`src/rtl/mod_74x163_counter.sv`:
```
// mod_74x163_counter: synchronous presettable counter in the 74x160/161/163 style.
// Q cycles 0..MODULO-1. Synchronous clear has priority over parallel load, and load
// has priority over counting. RCO is decoded combinationally from Q and ENT.
// Optional build macro MOD_74X163_DOWN_EN adds the UD direction input (1=up, 0=down).
module mod_74x163_counter #(
  parameter int WIDTH  = 4,
  parameter int MODULO = 2**WIDTH
) (
  input  logic             clk,
  input  logic             clr,
  input  logic             load,
  input  logic             enp,
  input  logic             ent,
  input  logic [WIDTH-1:0] d,
`ifdef MOD_74X163_DOWN_EN
  input  logic             ud,
`endif
  output logic [WIDTH-1:0] q,
  output logic             rco
);

  // Terminal count in up mode. MODULO never exceeds 2**WIDTH, so this fits in WIDTH bits.
  localparam logic [WIDTH-1:0] TOP = WIDTH'(MODULO - 1);

  logic             count_en;
  logic [WIDTH-1:0] up_q;
  logic [WIDTH-1:0] q_nxt;

  assign count_en = enp & ent;

  // The >= test wraps both the terminal count and any out-of-range loaded value to 0.
  assign up_q = (q >= TOP) ? '0 : q + 1'b1;

`ifdef MOD_74X163_DOWN_EN
  localparam logic [WIDTH:0] MODV = (WIDTH+1)'(MODULO);

  logic             illegal;
  logic [WIDTH-1:0] dn_q;

  // An out-of-range state reloads the terminal count when counting down, as 0 does.
  assign illegal = ({1'b0, q} >= MODV);
  assign dn_q    = ((q == '0) || illegal) ? TOP : q - 1'b1;
`endif

  // Next-state select with priority clear > load > count > hold.
  always_comb begin
    q_nxt = q;
    if (clr)
      q_nxt = '0;
    else if (load)
      q_nxt = d;
    else if (count_en) begin
`ifdef MOD_74X163_DOWN_EN
      q_nxt = ud ? up_q : dn_q;
`else
      q_nxt = up_q;
`endif
    end
  end

  // State register. CLR acts synchronously, so Q is unknown until the first clearing edge.
  always_ff @(posedge clk) begin
    q <= q_nxt;
  end

  // Ripple carry. ENP is excluded so that stages can be cascaded. An illegal Q never
  // matches the terminal value, so RCO stays low in that case.
  always_comb begin
    rco = 1'b0;
`ifdef MOD_74X163_DOWN_EN
    rco = ent & (ud ? (q == TOP) : (q == '0));
`else
    rco = ent & (q == TOP);
`endif
  end

endmodule

```
`config.mk`:
```
export PLATFORM = ihp-sg13g2
export DESIGN_NAME = mod_74x163_counter
export DESIGN_NICKNAME = d
export VERILOG_FILES = /design/src/rtl/mod_74x163_counter.sv
export SDC_FILE = /design/constraint.sdc
export NUM_CORES = 1
export LEC_CHECK = 0
export ABC_AREA = 1
export BUFFER_PORTS_ARGS = -buffer_cell sg13g2_buf_2
export CORE_AREA = 18 18 81 84
export CTS_CLUSTER_DIAMETER = 80
export DETAILED_ROUTE_END_ITERATION = 12
export DIE_AREA = 0 0 99 102
export MAX_ROUTING_LAYER = Metal4
export SLEW_MARGIN = 0
export SYNTH_ARGS = -nofsm -noshare
export SYNTH_HDL_FRONTEND = slang
export SYNTH_SLANG_ARGS = --single-unit
```
`constraint.sdc`:
```
create_clock -name clk -period 1.8 [get_ports clk]
set_input_delay 0.45 -clock clk [delete_from_list [all_inputs] [get_ports clk]]
set_output_delay 0.45 -clock clk [all_outputs]
set_load 0.005 [all_outputs]
```
After elaboration in Yosys (flattened, before gate mapping)
Cells that the tools add are included.

Bits in registers: 4. Bits in latches: 0. Memory bits (writable): 0. Memory bits (read-only): 0. Input port bits: 9. Output and inout port bits: 5. Logic and storage cells: 10. Memories kept: 0.

$add $sub $neg: 1. $mul: 0. Divide/modulo/power cells: 0. Magnitude comparators: 1. Eq/ne operators: 1. Shifts and indexed selects: 0. Multiplexer cells: 3. Bitwise operators: 2. Reduce and logical (&&, ||, !) cells: 1.

Operator list (count): two-way mux 4 bit (3); adder 4 x 1 -> 4 bit (second input constant) (1); == test 4 bit (second input constant) (1); greater-or-equal comparator 4 bit (second input constant) (1); bitwise AND 1 bit (2); nonzero test 2 bit (1).

Depth between registers and ports, before layout
Gate-level depths: netlist of the first run.

Depth after elaboration: 4. Depth in mapped cells: 5. Depth with buffers taken out: 5.

Least setup slack after synthesis of the first run
Ideal clock, no wire load.

Path type: input to output. Start point: input port ent. End point: output port rco. Arrival time: 537 ps. Data required time: 1350 ps. Slack: 813 ps. Cell stages on the path: 1. Path buffers: 0. Cells stage by stage: nor2b_1.

Cells in the longest elaborated chain, start to end: 1.

Ends and longest elaborated chain: from (decl) (line 13) `input logic ent,`; bitwise AND 1 bit (line 73) `rco = ent & (q == TOP);`; to (decl) (line 19) `output logic rco`.

No other way between the ends.

Worst setup path in the final report of the first run
Ends and elaborated chain as after synthesis.

==> results of run 1 <==
worst max path at each step:
stage | from | endpoint | slack [ns] | cells after the start
after floorplan | ent | rco | 0.81 | 1
after global placement | ent | rco | 0.65 | 3
after detailed placement | ent | rco | 0.63 | 3
after CTS | ent | rco | 0.63 | 3
after global routing | q[0] | rco | 0.57 | 3
final | ent | rco | 0.64 | 3
power by group through the flow:
stage	Sequential [mW]	Combinational, mW	Clock [mW]
floorplan	0.131	0.0110	0
global placement	0.132	0.0255	0
detailed placement	0.132	0.0264	0
CTS	0.131	0.0265	0.0548
global route	0.132	0.0294	0.0609
finish	0.131	0.0261	0.0533
worst max-delay path: cells and delay by family:
kind | cells | cell delay (ns)
AND/OR/NAND/NOR | 1 | 0.10
buffers and inverters | 2 | 0.16
cells by family after synthesis:
logic type / synth area share (%)
AO/OA/AOI/OAI: 21.56
buffers and inverters: 8.237
flip-flops: 42.36
other: 1.569
AND/OR/NAND/NOR: 26.28
layout by cell type, fill, tap and decap left out, drive strengths merged:
master | synthesis | layout
nand2b | 1 | 1
a21oi | 7 | 7
nand3 | 3 | 3
nor2b | 1 | 1
nand4 | 1 | 1
buf | 0 | 16
o21ai | 1 | 1
nand2 | 6 | 6
inv | 7 | 7
a22oi | 2 | 2
nor2 | 2 | 2
dfrbpq | 4 | 4
tiehi | 1 | 4
through the flow:
stage	cells	area, µm²
4_1_cts	55	629.6
6_report	55	629.6
2_1_floorplan	39	484.4
3_3_place_gp	52	602.4
5_1_grt	55	629.6
3_5_place_dp	52	602.4
cells in the mapped netlist:
cell type  n  share of area (%)
dfrbpq_1   4                 42
nor2_2     1                2.4
nor2_1     1                1.6
o21ai_1    1                2.0
inv_1      7                8.2
tiehi      1                1.6
nor2b_1    1                2.0
nand2_2    1                2.4
a21oi_2    1                3.1
nand4_1    1                2.4
a21oi_1    6                 12
a22oi_1    2                4.7
nand3_1    3                5.9
nand2b_1   1                2.0
nand2_1    5                7.8
per-layer routing:
layer / GRT usage [%] / share of wire (%) / vias up
Metal3: 1.524 / 20 / 9
Metal5: - / 0 / -
Metal2: 6.441 / 76 / 104
Metal1: - / - / 156
Metal4: 0 / 4.1 / 0
final cells by class:
cell class / count / area, µm²
repair buffers: 13 / 117.9
fillers: 302 / 3380
inverters: 7 / 38.10
multi-input cells: 24 / 221.4
clock buffers: 3 / 27.22
tie cells: 4 / 29.03
flip-flops and latches: 4 / 196.0
==> results.txt, run 1 <==
Status: finished clean
CTS Root Cell: buf_2
DP Worst Slack: 0.6306 ns
Clock slew seen by the registers of the worst setup and hold paths: 0.03 ns
Die width: 99 µm
Detail Placement HPWL: 1.042 mm
Layout Skew: 0.0007496 ns
Congestion Overflow GR: 0
Max reg flops: 4
Yosys reg bits: 4
# Taps: 0
Clk Latency, worst-skew pair: 0.13 ns
RR Endpoint: q[3]
Worst path cell trace: buf_2, nor2b_1, buf_2
Final Cycle Share: 64.51%
Min-Delay Endpoint: q[1]
Slowest cell on crit path: nor2b_1
Sequential fraction of the synthesis area: 42.36%
Mapped Cells: 36
Core Region: 4010 µm²
Min-delay src: q[1]
Via Count: 269
Antenna fix cells: 0
Yosys warns: 1
Drt first pass iters: 4
Largest net degree at the start of global routing: 8
Drt first-iter violations: 28
Util after Layout: 15.70%
Final setup vio count: 0
Startpoint Class: input port
Crit path DAT: 0.71 ns
Initial Util: 11.54%
GR Util All Layers: 2.563%
Final hold vios: 0
Reg power frac: 62.3%
Final Max Slew Viols: 0
Leakage power: 212.4 nW
Critical path class: input port to output port
Via density: 4.891
Post-cts resize count: 0
Site Rows: 17
Reg2Reg Depth: 4
Rel. slew slack: 94.82%
CTS Buffer Depth: 2
Switching power share of the total: 18.30%
Biggest register: q
Global-route wire length before repair: 1.756 mm
Net Sw Power: 38.54 µW
# nets final: 66
Min-Delay Path Depth: 2
Routed Antenna Nets: 0
CTS hold repair buffers: 0
Max-fanout violation count: 0
R2R Setup Slk: 1.09 ns
Clk sinks: 4
Combinational power share: 12.4%
Critical path's largest stage delay: 0.10 ns
Clock power share: 25.3%
Number of port buffers: 13
Residual DRC: 0
Crit path time final: 1.161 ns
Ports: 14
FMAX: 861.2 MHz
Routed WL: 1.157 mm
Setup bufs post-CTS: 0
GP Congestion: 0.5458
RSZ-0062 raised after global routing: false
Wire length on Metal2: 883 µm
Regs by FF count: q x4
Vias in the first global route: 255
Critical Path End Type: output port
Metal4 WL: 47 µm
CTS tree: built
Setup ws final: 0.6388 ns
Max Cap Viol: 0
Reg-to-Reg Start: q[0]
VDD IR max: 1.851 mV
Max Fanout on Critical Path: 3
Final Power: 210.7 µW
Worst Hold Slack: 0.3466 ns
H-tree depth: 1
Top cell by count, worst path: buf_2
Area growth from synthesis to layout: 36.08%
DIE HEIGHT: 102 µm
Die ar.: 10100 µm²
DR WL/cell: 21.04 µm
Final setup TNS: 0 ns
P_int: 171.9 µW
Synth cell types: 15
Total CTS buffers: 3
Avg Inst Size Synth: 12.85 µm²
Fraction of layout cells with a size suffix above 1: 34.55%
Power density over cell area: 334.6 nW/µm²
Initial antenna violation count: 0
Metal3 WL: 226 µm
Worst slew pin tran: 0.1299 ns
WP data required: 1.35 ns
Mapped cell area: 462.7 µm²
Worst min path class: flip-flop to flip-flop
Power figures use the tool's default switching activity.
==> run 2, diff against run 1 <==
==> constraint.sdc (replaced) <==
create_clock -name clk -period 0.95 [get_ports clk]
set_input_delay 0.2375 -clock clk [delete_from_list [all_inputs] [get_ports clk]]
set_output_delay 0.2375 -clock clk [all_outputs]
set_load 0.005 [all_outputs]
==> results.txt, run 2 (same netlist as run 1, synthesis figures left out) <==
# Taps: 0 (unchanged)
Congestion Overflow GR: 0 (unchanged)
Reg-to-Reg Start: q[1] (was q[0])
Dpl cell area: 602.4 µm² (unchanged)
FF/Latch Area: 203.2 µm² (was 196.0 µm²)
Min-Delay Path Depth: 2 (unchanged)
Number of port buffers: 13 (unchanged)
Residual DRC: 0 (unchanged)
GP Congestion: 0.5440 (was 0.5458)
Site Rows: 17 (unchanged)
Via density: 5.107 (was 4.891)
Via Count: 286 (was 269)
Max Fanout on Critical Path: 5 (was 3)
Critical path class: flip-flop to output port (was input port to output port)
Util after Layout: 16.06% (was 15.70%)
Worst slew pin tran: 0.1179 ns (was 0.1299 ns)
Max Cap Viol: 0 (unchanged)
WP data required: 0.71 ns (was 1.35 ns)
FMAX: 1114 MHz
Min-delay src: clr (was q[1])
Critical Path Source: q[1] (was ent)
Reg2Reg Depth: 5 (was 4)
Fraction of layout cells with a size suffix above 1: 41.07% (was 34.55%)
Ports: 14 (unchanged)
Final Max Slew Viols: 0 (unchanged)
DR WL/cell: 21.75 µm (was 21.04 µm)
Max-fanout violation count: 0 (unchanged)
Drt first pass iters: 4 (unchanged)
Power density over cell area: 626.3 nW/µm² (was 334.6 nW/µm²)
Commonest non-fill, non-tap cell in the layout: buf_2 (unchanged)
Post-route cell area: 644.1 µm² (was 629.6 µm²)
Clk Latency, worst-skew pair: 0.13 ns (about the same)
Fill count: 308 (was 302)
H-tree depth: 1 (unchanged)
Status: finished clean (unchanged)
Critical Path End Type: output port (unchanged)
CTS Root Cell: buf_2 (unchanged)
Cell Count, Final, Fillers Out: 56 (was 55)
Die width: 99 µm (unchanged)
DIE HEIGHT: 102 µm (unchanged)
Routed WL: 1.218 mm (was 1.157 mm)
Largest net degree at the start of global routing: 8 (unchanged)
Worst Hold Slack: 0.2472 ns (was 0.3466 ns)
Final Cycle Share: 94.48%
Final setup TNS: 0 ns (unchanged)
Total CTS buffers: 3 (unchanged)
R2R Setup Slk: 0.23 ns (was 1.09 ns)
Rel. slew slack: 95.30% (was 94.82%)
Multi-input gate area: 221.4 µm² (unchanged)
Global-route wire length before repair: 1.778 mm (was 1.756 mm)
Layout Skew: 0.0007697 ns (was 0.0007496 ns)
Crit path DAT: 0.66 ns (was 0.71 ns)
Initial Util: 11.54% (unchanged)
Routed Antenna Nets: 0 (unchanged)
Leakage power: 210.9 nW (was 212.4 nW)
CTS Buffer Depth: 2 (unchanged)
Crit path time final: 0.8975 ns
Detail Placement HPWL: 1.044 mm (was 1.042 mm)
Min-Delay Endpoint: q[0] (was q[1])
GR Util All Layers: 2.621% (was 2.563%)
Drt first-iter violations: 24 (was 28)
Slowest cell on crit path: dfrbpq_2 (was nor2b_1)
CTS tree: built (unchanged)
Clock slew seen by the registers of the worst setup and hold paths: 0.03 ns (about the same)
Startpoint Class: flip-flop (was input port)
Core Region: 4010 µm² (unchanged)
Die ar.: 10100 µm² (unchanged)
Worst path cell trace: nand4_1, nor2b_1, buf_2 (was buf_2, nor2b_1, buf_2)
Worst min path class: input port to flip-flop (was flip-flop to flip-flop)
RR Endpoint: q[2] (was q[3])
Antenna fix cells: 0 (unchanged)
Clk sinks: 4 (unchanged)
Biggest register: q (unchanged)
Regs by FF count: q x4 (unchanged)
Initial antenna violation count: 0 (unchanged)
Area growth from synthesis to layout: 39.22% (was 36.08%)
Final hold vios: 0 (unchanged)
# nets final: 67 (was 66)
Most frequent cells in the layout: buf_2, inv_1, a21oi_1 (unchanged)
RSZ-0062 raised after global routing: true (was false)
Critical path's largest stage delay: 0.20 ns (was 0.10 ns)
Max reg flops: 4 (unchanged)
Dpl cells: 52 (unchanged)
Vias in the first global route: 253 (was 255)
VDD IR max: 1.925 mV (was 1.851 mV)
Final setup vio count: 0 (unchanged)
-- run 2: report_power, final --
| part | internal (mW) | switching [mW] |
|---|---|---|
| combinational | 0.0247 | 0.0274 |
| sequential | 0.244 | 0.00718 |
| clock | 0.0614 | 0.0384 |
| total | 0.330 | 0.0730 |
-- run 2: worst max-delay path by stage --
stage / end / cells after the start
5_1_grt: rco / 3
2_1_floorplan: rco / 2
3_3_place_gp: rco / 3
6_report: rco / 3
4_1_cts: rco / 3
3_5_place_dp: rco / 3
-- run 2: what timing repair did --
item / in CTS / in global routing
endpoints found under the setup margin: 0 / 1
hold buffers: 0 / 0
setup buffers: 0 / 1
resized for setup: 0 / 4
-- run 2: per-stage QoR --
stage	setup slack, ns	total power [mW]
final	0.05248	0.4034
after global routing	-0.004335	0.4279
after CTS	0.007125	0.4010
after detailed placement	0.1632	0.3003
after global placement	0.1876	0.2982
after floorplan	0.2896	0.2696
-- run 2: layout make-up --
type                    instances  area share, %
multi-input cells              24          34.37
clock buffers                   3          4.225
inverters                       7          5.915
flip-flops and latches          4          31.55
repair buffers                 14          19.44
tie cells                       4          4.507
-- run 2: critical path: cells and delay by family (launching register included) --
| kind | cells | cell delay [ns] |
|---|---|---|
| buffers and inverters | 1 | 0.09 |
| and+or+nand+nor | 2 | 0.23 |
| DFF | 1 | 0.20 |
-- run 2: per-layer routing --
metal	vias up	wire length, µm	track usage (%)	share of wire, %
Metal2	121	892	6.206	73
Metal3	8	279	1.858	23
Metal5	-	0	-	0
Metal4	0	46	0	3.8
Metal1	157	-	-	-
